===== config.mk =====
export PLATFORM = ihp-sg13g2
export DESIGN_NAME = input_vc_buffer
export DESIGN_NICKNAME = d
export VERILOG_FILES = /design/src/rtl/ravenoc_pkg.sv /design/src/rtl/input_vc_buffer.sv
export SDC_FILE = /design/constraint.sdc
export NUM_CORES = 1
export LEC_CHECK = 0
export CORE_UTILIZATION = 30
export DETAILED_ROUTE_END_ITERATION = 6
export DONT_BUFFER_PORTS = 1
export PLACE_DENSITY = 0.43
export REMOVE_ABC_BUFFERS = 1
export SYNTH_ARGS = -nofsm -noshare
export SYNTH_HDL_FRONTEND = slang
export SYNTH_SLANG_ARGS = --single-unit

===== constraint.sdc =====
create_clock -name clk -period 1.4 [get_ports clk]
set_clock_uncertainty 0.15 [all_clocks]
set_input_delay 0 -clock clk [delete_from_list [all_inputs] [get_ports clk]]
set_output_delay 0 -clock clk [all_outputs]
set_load 0.03 [all_outputs]

===== src/rtl/ravenoc_pkg.sv =====
// ravenoc_pkg: shared RaveNoC router types.
//   NumVirtChn   number of virtual channels per link
//   FlitWidth    flit payload width
//   VcWidth      bits needed to name a VC
//   s_flit_req_t flit request: valid, vc_id, fdata
package ravenoc_pkg;

    localparam int NumVirtChn = 3;
    localparam int FlitWidth  = 32;
    localparam int VcWidth    = $clog2(NumVirtChn);

    typedef struct packed {
        logic                 valid;
        logic [VcWidth-1:0]   vc_id;
        logic [FlitWidth-1:0] fdata;
    } s_flit_req_t;

endpackage


===== src/rtl/input_vc_buffer.sv =====
// input_vc_buffer: per-input-port virtual-channel buffer of a RaveNoC router.
// Stores incoming flits in one FIFO per VC. It presents one flit per cycle, first-word
// fall-through, to input_router. The highest non-empty VC wins at every flit boundary.
// Once a flit is offered and not accepted, the choice is locked until it is accepted.
//   clk           clock, rising edge
//   arst          asynchronous reset, active-high
//   flit_req_i    incoming flit (valid, vc_id, fdata)
//   vc_ready_o    per-VC ready; set when that VC FIFO is not full
//   flit_req_o    flit offered to input_router
//   flit_ready_i  input_router accepts flit_req_o this cycle
//   overflow_o    one-cycle pulse after a write to a full VC was dropped
//   vc_empty_o    per-VC FIFO empty
module input_vc_buffer
    import ravenoc_pkg::*;
#(
    parameter int BUFF_DEPTH = 4
) (
    input  logic                  clk,
    input  logic                  arst,
    input  s_flit_req_t           flit_req_i,
    output logic [NumVirtChn-1:0] vc_ready_o,
    output s_flit_req_t           flit_req_o,
    input  logic                  flit_ready_i,
    output logic                  overflow_o,
    output logic [NumVirtChn-1:0] vc_empty_o
);

    localparam int PtrW = $clog2(BUFF_DEPTH);
    localparam int CntW = PtrW + 1;

    typedef logic [VcWidth-1:0] vc_t;
    typedef enum logic {IDLE, LOCKED} state_t;

    logic [FlitWidth-1:0]  mem    [NumVirtChn][BUFF_DEPTH];
    logic [PtrW-1:0]       wr_ptr [NumVirtChn];
    logic [PtrW-1:0]       rd_ptr [NumVirtChn];
    logic [CntW-1:0]       count  [NumVirtChn];

    logic [NumVirtChn-1:0] full;
    logic [NumVirtChn-1:0] empty;
    logic [NumVirtChn-1:0] push;
    logic [NumVirtChn-1:0] pop;
    logic [NumVirtChn-1:0] drop;

    state_t state, state_nxt;
    vc_t    lock_vc, lock_vc_nxt;
    vc_t    hi_vc;
    vc_t    sel;
    logic   out_valid;

    // Per-VC status and handshakes. Ready comes from registered count only, so a
    // full VC refuses a write even when it is being popped in the same cycle.
    always_comb begin
        full  = '0;
        empty = '0;
        push  = '0;
        pop   = '0;
        drop  = '0;
        for (int v = 0; v < NumVirtChn; v++) begin
            full[v]  = (count[v] == CntW'(BUFF_DEPTH));
            empty[v] = (count[v] == '0);
            push[v]  = flit_req_i.valid && (flit_req_i.vc_id == vc_t'(v)) && !full[v];
            drop[v]  = flit_req_i.valid && (flit_req_i.vc_id == vc_t'(v)) && full[v];
            pop[v]   = out_valid && flit_ready_i && (sel == vc_t'(v));
        end
    end

    // Highest-index non-empty VC; later iterations overwrite earlier ones.
    always_comb begin
        hi_vc = '0;
        for (int v = 0; v < NumVirtChn; v++) begin
            if (!empty[v]) hi_vc = vc_t'(v);
        end
    end

    // Selection FSM. LOCKED keeps an offered-but-unaccepted flit stable, which blocks
    // preemption until the handshake completes.
    always_comb begin
        state_nxt   = state;
        lock_vc_nxt = lock_vc;
        sel         = hi_vc;
        out_valid   = |(~empty);
        case (state)
            IDLE: begin
                if (out_valid && !flit_ready_i) begin
                    state_nxt   = LOCKED;
                    lock_vc_nxt = hi_vc;
                end
            end
            LOCKED: begin
                sel       = lock_vc;
                out_valid = 1'b1;
                if (flit_ready_i) state_nxt = IDLE;
            end
            default: state_nxt = IDLE;
        endcase
    end

    always_ff @(posedge clk or posedge arst) begin
        if (arst) begin
            state      <= IDLE;
            lock_vc    <= '0;
            overflow_o <= 1'b0;
        end else begin
            state      <= state_nxt;
            lock_vc    <= lock_vc_nxt;
            overflow_o <= |drop;
        end
    end

    // Pointers wrap naturally because BUFF_DEPTH is a power of two.
    always_ff @(posedge clk or posedge arst) begin
        if (arst) begin
            for (int v = 0; v < NumVirtChn; v++) begin
                wr_ptr[v] <= '0;
                rd_ptr[v] <= '0;
                count[v]  <= '0;
            end
        end else begin
            for (int v = 0; v < NumVirtChn; v++) begin
                if (push[v]) wr_ptr[v] <= wr_ptr[v] + 1'b1;
                if (pop[v])  rd_ptr[v] <= rd_ptr[v] + 1'b1;
                count[v] <= count[v] + CntW'(push[v]) - CntW'(pop[v]);
            end
        end
    end

    // Flit storage carries no reset; validity is tracked entirely by count.
    always_ff @(posedge clk) begin
        for (int v = 0; v < NumVirtChn; v++) begin
            if (push[v]) mem[v][wr_ptr[v]] <= flit_req_i.fdata;
        end
    end

    // vc_id and fdata are forced to zero while nothing is offered. This yields the
    // reset value and fills the don't-care cycles deterministically.
    always_comb begin
        flit_req_o       = '0;
        flit_req_o.valid = out_valid;
        if (out_valid) begin
            flit_req_o.vc_id = sel;
            flit_req_o.fdata = mem[sel][rd_ptr[sel]];
        end
    end

    assign vc_ready_o = ~full;
    assign vc_empty_o = empty;

endmodule

Word level (Yosys, flattened, before mapping)

Memories as Yosys holds them, arrays and structs flattened.
Index checks and enable logic that the tools add are counted.

Bits in registers: 25
Bits in latches: 0
Memory bits (writable): 384
Memory bits (read-only): 0
Bits of input ports: 38
Output and inout port bits: 42
Word-level logic and storage cells: 111
Memories kept: 1

Memories:

| name | depth | width | read ports | clocked after memory_dff | write ports | RTL line              | source |
|---|---|---|---|---|---|---|---|
| mem  | 3     | 128   | 1          | 0                        | 1           | input_vc_buffer.sv:34 | `logic [FlitWidth-1:0] mem [NumVirtChn][BUFF_DEPTH];` |

$add $sub $neg: 12
$mul: 0
Div/mod/pow operators: 0
$lt $le $gt $ge: 8
Equal/unequal tests: 7
Shift-type cells: 0
Multiplexer cells: 32
Bitwise operators: 8
Reduce and logical (&&, ||, !) cells: 31

Operators by type and width:

| cell                                                | count |
|---|---|
| 2-to-1 mux 128 bit                                  | 7 |
| OR reduction 128 bit                                | 2 |
| demux 32 bit (select 2 bit)                         | 3 |
| 2-to-1 mux 32 bit                                   | 5 |
| binary-select mux 32 bit (select 2 bit)             | 1 |
| 2-to-1 mux 34 bit                                   | 1 |
| logical AND 1 bit                                   | 17 |
| >= comparator 3 bit, second input constant          | 5 |
| inverter 2 -> 3 bit                                 | 5 |
| adder 2 x 1 -> 2 bit, second input constant         | 6 |
| 2-to-1 mux 2 bit                                    | 6 |
| adder 3 x 1 -> 3 bit                                | 3 |
| equality test 3 bit, second input constant          | 3 |
| zero test 3 bit                                     | 3 |
| < comparator 3 x 1 -> 1 bit, second input constant  | 3 |
| subtractor 3 x 1 -> 3 bit                           | 3 |
| 2-to-1 mux 1 bit                                    | 7 |
| inverter 3 bit                                      | 2 |
| OR reduction 3 bit                                  | 2 |
| binary-select mux 2 bit (select 2 bit)              | 1 |
| equality test 2 x 1 -> 1 bit, second input constant | 2 |
| equality test 2 bit, second input constant          | 2 |
| zero test 1 bit                                     | 4 |
| zero test 2 bit                                     | 2 |
| 3 further kinds                                     | 3 |

Longest topological paths before layout

Gate-level depths: netlist of run 1.

Depth after elaboration: 13
Gate-level depth with buffers: 12
Mapped depth without buffers: 7

Least setup slack after synthesis of run 1

OpenSTA, ideal clock, no wires.

Path type: register to output
Start point: register count[3] in the netlist's numbering
End point: output flit_req_o[30] in the netlist's numbering
Arrival: 1.569 ns
Required time: 1.250 ns
Path slack: -0.319 ns
Cell stages (with the launch flop): 9
Buffers on the path: 3
Cells stage by stage: dfrbpq_1 > buf_8 > nor3_2 > o21ai_1 > buf_4 > buf_2 > mux2_1 > a221oi_1 > nor4_1

RTL lines:

| element                         | RTL line               | source |
|---|---|---|
| start, declared                 | input_vc_buffer.sv:37  | `logic [CntW-1:0] count [NumVirtChn];` |
| start signal, assigned by index | input_vc_buffer.sv:123 | `count[v] <= count[v] + CntW'(push[v]) - CntW'(pop[v]);` |
| end, declared                   | input_vc_buffer.sv:22  | `output s_flit_req_t flit_req_o,` |

==> results of run 1 <==
path summary, 6_finish.rpt:
| path | start | end | slack [ns] | depth (start not counted) |
|---|---|---|---|---|
| worst max-delay path | state | flit_req_o[30] | -0.69 | 12 |
| worst min-delay path | flit_ready_i | state | 0.15 | 2 |
| worst max register to register | count[1] | count[7] | -0.42 | 15 |
| worst min register to register | count[8] | count[8] | 0.15 | 1 |
| max in group asynchronous | arst | lock_vc[1] | 0.54 | 3 |
| min in group asynchronous | arst | count[3] | 0.25 | 2 |
kinds of logic (layout without fill, tap and decap cells):
group           Yosys count  count (layout)  synth area share
compound gates          202             202            0.0636
mux                     470             470             0.243
simple gates            227             227            0.0583
buf+inv                 202             584            0.0578
xor+xnor                 24              24           0.00986
flops                   409             409             0.567
other cells               1             384          0.000205
state kept, by name (all words and copies together), names as in the netlist:
register	flops
mem	384
rd_ptr	6
overflow_o	1
lock_vc	2
count	9
state	1
wr_ptr	6
timing repair:
item,4_1_cts,5_1_grt
endpoints found under the hold margin,414,0
setup buffers,37,24
resized for setup,124,57
endpoints found under the setup margin,383,417
pin swaps,64,57
hold buffers,38,0
final cells by class:
cell class	count	area (um^2)
clock buffer	66	2990
multi-input combinational	923	13400
tie	384	2790
timing repair buffer	492	8060
inverter	25	142
sequential	409	20000
clock inverter	1	5.44
fill	6915	69100
cell usage in the layout, fill, tap and decap left out, drive strengths merged, types with 4 or more instances in the layout:
cell | netlist | layout
nand2 | 82 | 82
nand4 | 4 | 4
nand3b | 11 | 11
a21o | 5 | 5
a21oi | 15 | 15
buf | 177 | 520
or2 | 7 | 7
o21ai | 40 | 40
and3 | 7 | 7
nor3 | 11 | 11
nor4 | 7 | 7
dfrbpq | 409 | 409
tiehi | 1 | 384
xor2 | 8 | 8
dlygate4sd3 | 0 | 38
nand2b | 5 | 5
inv | 25 | 26
xnor2 | 16 | 16
nor2 | 23 | 23
and2 | 8 | 8
a22oi | 103 | 103
nand3 | 54 | 54
a221oi | 39 | 39
mux2 | 467 | 467
layer usage:
layer   vias to the layer above  wire [um]  part of all wire  track usage
Metal1                     7021          -                 -            -
Metal2                     6102      39600              0.49        0.156
Metal3                       79      40000              0.50        0.129
Metal4                        0        392            0.0049            0
Metal5                        -          0                 0            0
per-stage QoR:
| step | util | hold slack (ns) |
|---|---|---|
| 2_1_floorplan | - | -0.0941 |
| 5_1_grt | 0.407 | 0.107 |
| 6_report | 0.407 | 0.150 |
| 3_5_place_dp | 0.356 | -0.0796 |
| 4_1_cts | 0.397 | 0.0922 |
| 3_3_place_gp | 0.356 | -0.0828 |
synthesized netlist by cell type (all sizes together):
library cell | count | area [um^2]
mux2 | 467 | 8470
dfrbpq | 409 | 20000
buf | 177 | 1900
a22oi | 103 | 1120
nand2 | 82 | 606
nand3 | 54 | 490
o21ai | 40 | 363
a221oi | 39 | 566
inv | 25 | 138
nor2 | 23 | 181
xnor2 | 16 | 232
a21oi | 15 | 136
nand3b | 11 | 140
nor3 | 11 | 114
and2 | 8 | 72.6
xor2 | 8 | 116
and3 | 7 | 88.9
nor4 | 7 | 120
or2 | 7 | 63.5
a21o | 5 | 63.5
nand2b | 5 | 45.4
nand4 | 4 | 43.5
mux4 | 3 | 114
nor2b | 3 | 27.2
or3 | 2 | 25.4
or4 | 2 | 29.0
and4 | 1 | 14.5
tiehi | 1 | 7.26
critical path, cell delays in order (launching register included):
cell and delay (ns):
dfrbpq_2 0.20, buf_8 0.08, or4_1 0.21, o21ai_1 0.14, buf_2 0.12, buf_8 0.10, buf_16 0.09, buf_16 0.07
mux2_1 0.10, a221oi_1 0.09, nor4_1 0.20, buf_2 0.15, buf_8 0.09
power groups by stage:
stage | registers [mW] | logic, mW | clock network [mW]
4_1_cts | 25.4 | 19.4 | 10.7
5_1_grt | 25.8 | 21.7 | 11.1
2_1_floorplan | 24.8 | 10.1 | 0
6_report | 25.4 | 20.1 | 10.5
3_5_place_dp | 25.5 | 18.1 | 0
3_3_place_gp | 25.4 | 18.1 | 0
==> impl_metrics.ini, run 1 <==
[run_status]
status = finished with violations
failed_checks = negative setup slack

[cts]
cts_tree = done
clk-insertion-delay-late_ns = 0.29
cts_inserted_buffers = 61
cts_buffer_depth = 3
clk_pin_slew_ns = 0.03
root_buffer = buf_16
htree_levels = 3
cts_sinks = 409

[timing]
report.final.setup_viol = 293
drv_fanout = 0
fin_ws_ns = -0.692
drv_slew = 0
setup_tns_ns = -45.19
worst_pin_slew_ns = 0.257
fin_crit_ns = 2.09
rsz0062_at_grt = true
hold_viol = 0
period_share = 1.49
relSlewSlack = 0.897
fmax_mhz = 478

[synth]
ys_seq_elements = 409
synth.avg_cell_area_um2 = 23.0
ys_types = 36
synth_area_um2 = 35300
syn_inst = 1535
seq_area_frac_synth = 0.567
yosysWarningCount = 2

[global_route]
grt_pass1_wl_um = 115000
grt_pass1_vias = 14500
antenna_found_initial = 0
grt_max_degree = 13
grt-ovfl-total = 0
track_usage = 0.0707

[power]
p_clk_frac = 0.188
swShare = 0.251
power-per-cell-area_nw_per_um2 = 1180
leakage_nw = 4720
comb_power_share = 0.359
p_int_mw = 41.9
power.total_mw = 56.0
vdd_ir_drop_max_mv = 20.6
seqPwrFrac = 0.453
p_switching_mw = 14.0

[floorplan]
initial_core_util = 0.303
rows = 90
die_x_um = 378
ioPinCount = 80
dieArea_um2 = 143000
coreArea_um2 = 117000
taps = 0
dieHeight_um = 378

[finish]
diodes = 0
fin_area_um2 = 47500
drive_gt1_frac = 0.168
finalNetCount = 2334
final_cells = 2300
area_growth_pct = 34.4

[placement]
placed_cell_area_um2 = 41500
pre_cts_ws_ns = -0.588
numPortBuffers = 0
place_congestion = 0.475
hpwlAfterDp_um = 56000
dp_cells = 2079

[setup_path]
cp.required_ns = 1.25
crit_fanout = 5
crit_arrival_ns = 1.94
crit_path_start_kind = flip-flop
crit_path_end_kind = output pin
worst-setup-path-type = reg -> out

[worst_hold_path]
hp-class = in -> reg

[detailed_routing]
drc = 0
drt_wl_total_um = 80100
vias = 13200
ant_nets = 0
wl_per_cell_um = 34.8
vias_per_cell = 5.74
first_pass_iters = 4
drtIter0Drc = 412

[job]
cap_violations = 0
Power figures use the tool's default switching activity.
==> run 2: changes to the inputs <==
--- a/config.mk
+++ b/config.mk
@@ -5,6 +5,7 @@
 export SDC_FILE = /design/constraint.sdc
 export NUM_CORES = 1
 export LEC_CHECK = 0
+export ABC_AREA = 1
 export CORE_UTILIZATION = 30
 export DETAILED_ROUTE_END_ITERATION = 6
 export DONT_BUFFER_PORTS = 1
==> impl_metrics.ini, run 2 <==
[run_status]
status = finished with violations
failed_checks = negative setup slack

[finish]
multiInputGateArea_um2 = 14800
fillers = 7436
mostFrequentLayoutCells = 640 x nand2_1, 403 x dfrbpq_1, 388 x o21ai_1, 384 x tiehi, 261 x nor2b_1
drive_gt1_frac = 0.187
largest_register_ffs = 384
final_core_util = 0.424
area_growth_pct = 40.1
fin_area_um2 = 51500
finalNetCount = 3199
diodes = 0
layout_commonest_cell = nand2_1
seqCellArea_um2 = 20000

[floorplan]
die_x_um = 385
initial_core_util = 0.302
dieHeight_um = 385
rows = 92
taps = 0
ioPinCount = 80
coreArea_um2 = 122000
dieArea_um2 = 148000

[timing]
fin_crit_ns = 2.00
drv_slew = 0
report.final.setup_viol = 105
setup_tns_ns = -21.23
rsz0062_at_grt = true
worst_pin_slew_ns = 0.270
hold_viol = 0
drv_fanout = 0
fmax_mhz = 501
relSlewSlack = 0.892
period_share = 1.43
fin_ws_ns = -0.596

[worst_hold_path]
whs_endpoint = overflow_o
hp-class = in -> reg
worstHoldStart = flit_req_i[34]
min_path_cells = 3

[detailed_routing]
vias = 16900
drt_wl_total_um = 85500
drtIter0Drc = 546
vias_per_cell = 5.33
first_pass_iters = 4
drc = 0
ant_nets = 0
wl_per_cell_um = 27.0

[setup_path]
r2r_cells = 15
crit_path_start_kind = flip-flop
cp.required_ns = 1.25
rrSetupSlack_ns = -0.29
crit_path_end_kind = output pin
r2r-end = count[2]
crit_fanout = 8
worst-setup-path-type = reg -> out
crit_arrival_ns = 1.85
r2r_start = count[4]

[placement]
placed_cell_area_um2 = 44100
place_congestion = 0.456
numPortBuffers = 0
hpwlAfterDp_um = 64300

[cts]
htree_levels = 3
clk-insertion-delay-late_ns = 0.29
cts_sinks = 409
cts_inserted_buffers = 61
clk_pin_slew_ns = 0.03
cts_buffer_depth = 3
root_buffer = buf_16
cts_tree = done

[power]
power-per-cell-area_nw_per_um2 = 1080
leakage_nw = 4770
vdd_ir_drop_max_mv = 73.1

[synth]
synth_top_area_share = 0.546
yosysWarningCount = 2
ys_seq_elements = 409
seq_area_frac_synth = 0.546
synth.avg_cell_area_um2 = 15.6
synth_top_area_cell = dfrbpq_1
synth_ff_type = dfrbpq_1
syn_inst = 2359
ys_types = 25
synth_commonest_cells = 691 x nand2_1, 409 x dfrbpq_1, 388 x o21ai_1, 283 x nor2b_1, 126 x nand3_1
synth_most_common_cell = nand2_1
synth_area_leaders = dfrbpq_1 55%, nand2_1 14%, o21ai_1 9.6%, nor2b_1 7.0%, nand3_1 3.1%
synth_area_um2 = 36700

[global_route]
grt_pass1_vias = 18000
track_usage = 0.0748
grt_pass1_wl_um = 129000
grt-ovfl-total = 0
antenna_found_initial = 0
grt_max_degree = 9

[job]
cap_violations = 0
-- run 2: worst max path at each step --
stage	to	cells past startpoint	start	slack [ns]
6_report	flit_req_o[18]	14	count[2]	-0.60
2_1_floorplan	count[8]	11	count[1]	-2.01
4_1_cts	flit_req_o[31]	15	count[1]	-0.67
3_5_place_dp	flit_req_o[24]	16	state	-0.53
3_3_place_gp	flit_req_o[18]	14	count[5]	-0.42
5_1_grt	flit_req_o[13]	14	count[2]	-0.83
-- run 2: final cells by class --
cell class,instances,area share
clock buffer,66,0.0582
clock inverter,1,0.000106
inverter,58,0.00740
multi-input combinational,1686,0.288
sequential,409,0.389
tie,384,0.0541
timing repair buffer,561,0.203
-- run 2: cell families after synthesis --
logic type / share of synthesized area
AOI/OAI and AO/OA: 0.105
other: 0.000198
xor gates and xnor gates: 0.00790
DFF: 0.546
buffers and inverters: 0.0686
and+or+nand+nor: 0.273
-- run 2: power by group --
group	switching, mW	internal [mW]
Sequential	1.70	23.3
Combinational	9.17	10.9
Clock	3.68	6.85
-- run 2: timing repair --
item,4_1_cts,5_1_grt
hold buffers,39,0
setup buffers,46,25
resized for setup,252,149
pin swaps,72,58
cloned,0,0
endpoints found under the hold margin,408,0
endpoints found under the setup margin,367,435
-- run 2: stage by stage --
stage | std cells | setup slack (ns) | power [mW] | hold slack, ns
after floorplan | 2537 | -2.01 | 33.8 | -0.0941
after CTS | 3146 | -0.675 | 55.0 | 0.0481
final | 3165 | -0.596 | 55.6 | 0.115
after detailed placement | 2999 | -0.530 | 42.3 | -0.0873
after global placement | 2997 | -0.419 | 42.1 | -0.0878
after global routing | 3165 | -0.828 | 58.6 | 0.0629
-- run 2: critical path, stage by stage (launching register included) --
cell and delay [ns]:
dfrbpq_2 0.19, nor3_2 0.11, nand3_1 0.14, nand2_2 0.12, nor2_2 0.07, buf_2 0.09
nand2_2 0.04, nand3_1 0.11, buf_8 0.16, buf_16 0.10, buf_16 0.07, nand2_1 0.04
nand3_1 0.10, a21oi_2 0.11, buf_8 0.11
-- run 2: routing by layer --
metal | share of wire | track usage | wire length, um | vias up
Metal1 | - | - | - | 9182
Metal2 | 0.52 | 0.171 | 44500 | 7592
Metal3 | 0.47 | 0.132 | 40200 | 106
Metal4 | 0.0089 | 0 | 758 | 2
Metal5 | 0.00016 | 0 | 14 | -
==> run 3: changes to the inputs <==
--- a/config.mk
+++ b/config.mk
@@ -6,10 +6,11 @@
 export NUM_CORES = 1
 export LEC_CHECK = 0
 export ABC_AREA = 1
-export CORE_UTILIZATION = 30
+export CORE_UTILIZATION = 57
+export CTS_BUF_LIST = sg13g2_buf_4 sg13g2_buf_8
 export DETAILED_ROUTE_END_ITERATION = 6
 export DONT_BUFFER_PORTS = 1
-export PLACE_DENSITY = 0.43
+export PLACE_DENSITY = 0.76
 export REMOVE_ABC_BUFFERS = 1
 export SYNTH_ARGS = -nofsm -noshare
 export SYNTH_HDL_FRONTEND = slang
==> impl_metrics.ini, run 3 (synthesis gave the netlist of run 2 again) <==
[detailed_routing]
drtIter0Drc = 1121
ant_nets = 0
vias = 18200
drt_wl_total_um = 81600
wl_per_cell_um = 26.0
drc = 0
first_pass_iters = 5
vias_per_cell = 5.80

[setup_path]
crit_path_start_kind = flip-flop
crit_path_end_kind = output pin
r2r_cells = 18
crit_arrival_ns = 1.87
worst-setup-path-type = reg -> out
crit_fanout = 8
cp.required_ns = 1.25
r2r-end = count[8]
rrSetupSlack_ns = -0.55
setup.worst_path.start = count[0]
r2r_start = count[0]
endpoint = flit_req_o[11]
slowest_stage = dfrbpq_2
critPathMaxStageDelay_ns = 0.19
crit_chain = nor3_2 > buf_2 > nand2_2 > nand2_2 > nand2_2 > nand3_1 > nand3_1 > buf_8 > inv_16 > buf_1 > buf_8 > nand3_1 > a21oi_2 > buf_8

[global_route]
use_metal2 = 0.312
grt-ovfl-total = 0
antenna_found_initial = 0
grt.metal4_usage = 0.00332
grt_pass1_wl_um = 123000
track_usage = 0.121
grt_max_degree = 9
grt_pass1_vias = 17900
grt_use_metal3 = 0.182
grt.busiest_layer = Metal2

[timing]
drv_fanout = 0
report.final.setup_viol = 221
period_share = 1.44
fmax_mhz = 495
drv_slew = 0
worst_pin_slew_ns = 0.239
relSlewSlack = 0.905
setup_tns_ns = -29.79
rsz0062_at_grt = true
hold_viol = 0
fin_crit_ns = 2.02
holdWs_ns = 0.0690
fin_ws_ns = -0.619

[run_status]
failed_checks = negative setup slack
status = finished with violations

[floorplan]
ioPinCount = 80
die_x_um = 289
coreArea_um2 = 63200
initial_core_util = 0.581
rows = 66
dieHeight_um = 289
taps = 0
dieArea_um2 = 83400

[finish]
area_growth_pct = 32.2
drive_gt1_frac = 0.172
layout_commonest_cell = nand2_1
final_core_util = 0.768
largest_register_ffs = 384
mostFrequentLayoutCells = 662 x nand2_1, 404 x dfrbpq_1, 388 x o21ai_1, 384 x tiehi, 270 x nor2b_1
finalNetCount = 3171
diodes = 0

[cts]
clk_pin_slew_ns = 0.04
cts_sinks = 409
clk-insertion-delay-late_ns = 0.32
cts_buffer_depth = 3
htree_levels = 3
cts_tree = done
root_buffer = buf_8
cts_inserted_buffers = 61

[job]
cap_violations = 0

[placement]
numPortBuffers = 0
place_congestion = 0.470
hpwlAfterDp_um = 58000

[power]
power-per-cell-area_nw_per_um2 = 1050
leakage_nw = 1330
vdd_ir_drop_max_mv = 17.6

[worst_hold_path]
hp-class = in -> reg
==> run 3: changes by cell type in the layout (fill, tap and decap cells not counted), sizes merged <==
cell / before / now
buf: 589 / 560
inv: 59 / 60
==> run 3: cell type report <==
cell class | count | area, um^2
clock buffers | 65 | 1530
clock inverters | 2 | 18.1
fillers | 2570 | 14700
inverters | 58 | 372
multi-input cells | 1686 | 14600
flip-flops and latches | 409 | 20000
tie cells | 384 | 2790
repair buffers | 533 | 9160
==> run 3: what timing repair did <==
action,CTS,global route
gates resized for setup,169,176
hold buffers,38,1
pin swaps,45,62
endpoints found under the hold margin,413,5
endpoints found under the setup margin,344,437
setup buffers,41,35
==> run 3: where the power goes <==
part           internal [mW]  switching [mW]
registers               23.2            1.86
logic                   10.4            9.18
clock network           3.42            2.96
total                   37.0            14.0
==> run 3: metal layers <==
metal | up-vias | routed length (um)
Metal2 | 8491 | 44200
Metal4 | 4 | 4320
Metal3 | 581 | 33100
Metal1 | 9113 | -
Metal5 | - | 39
==> run 3: how the worst min path moves through the flow <==
stage                       startpoint    end  slack, ns  cells past startpoint
after global routing      flit_ready_i  state       0.05                      2
after CTS                 flit_ready_i  state       0.04                      2
after global placement    flit_ready_i  state      -0.09                      1
after detailed placement  flit_ready_i  state      -0.08                      1
after floorplan           flit_ready_i  state      -0.09                      1
final                     flit_ready_i  state       0.07                      2
==> run 3: critical path, delay by kind of cell, from the launching register on <==
kind	cells	cell delay, ns
AOI/OAI and AO/OA	1	0.12
and+or+nand+nor	7	0.64
buffers and inverters	6	0.59
DFF	1	0.19
==> run 3: metrics by stage <==
stage               instance area, um^2  setup slack [ns]  std cells  power, mW
floorplan                         37300             -2.01       2537       33.8
global placement                  43300            -0.307       2972       41.3
detailed placement                43300            -0.318       2972       41.9
CTS                               47100            -0.580       3116       49.8
global route                      48600            -0.746       3137       53.3
finish                            48600            -0.619       3137       51.0
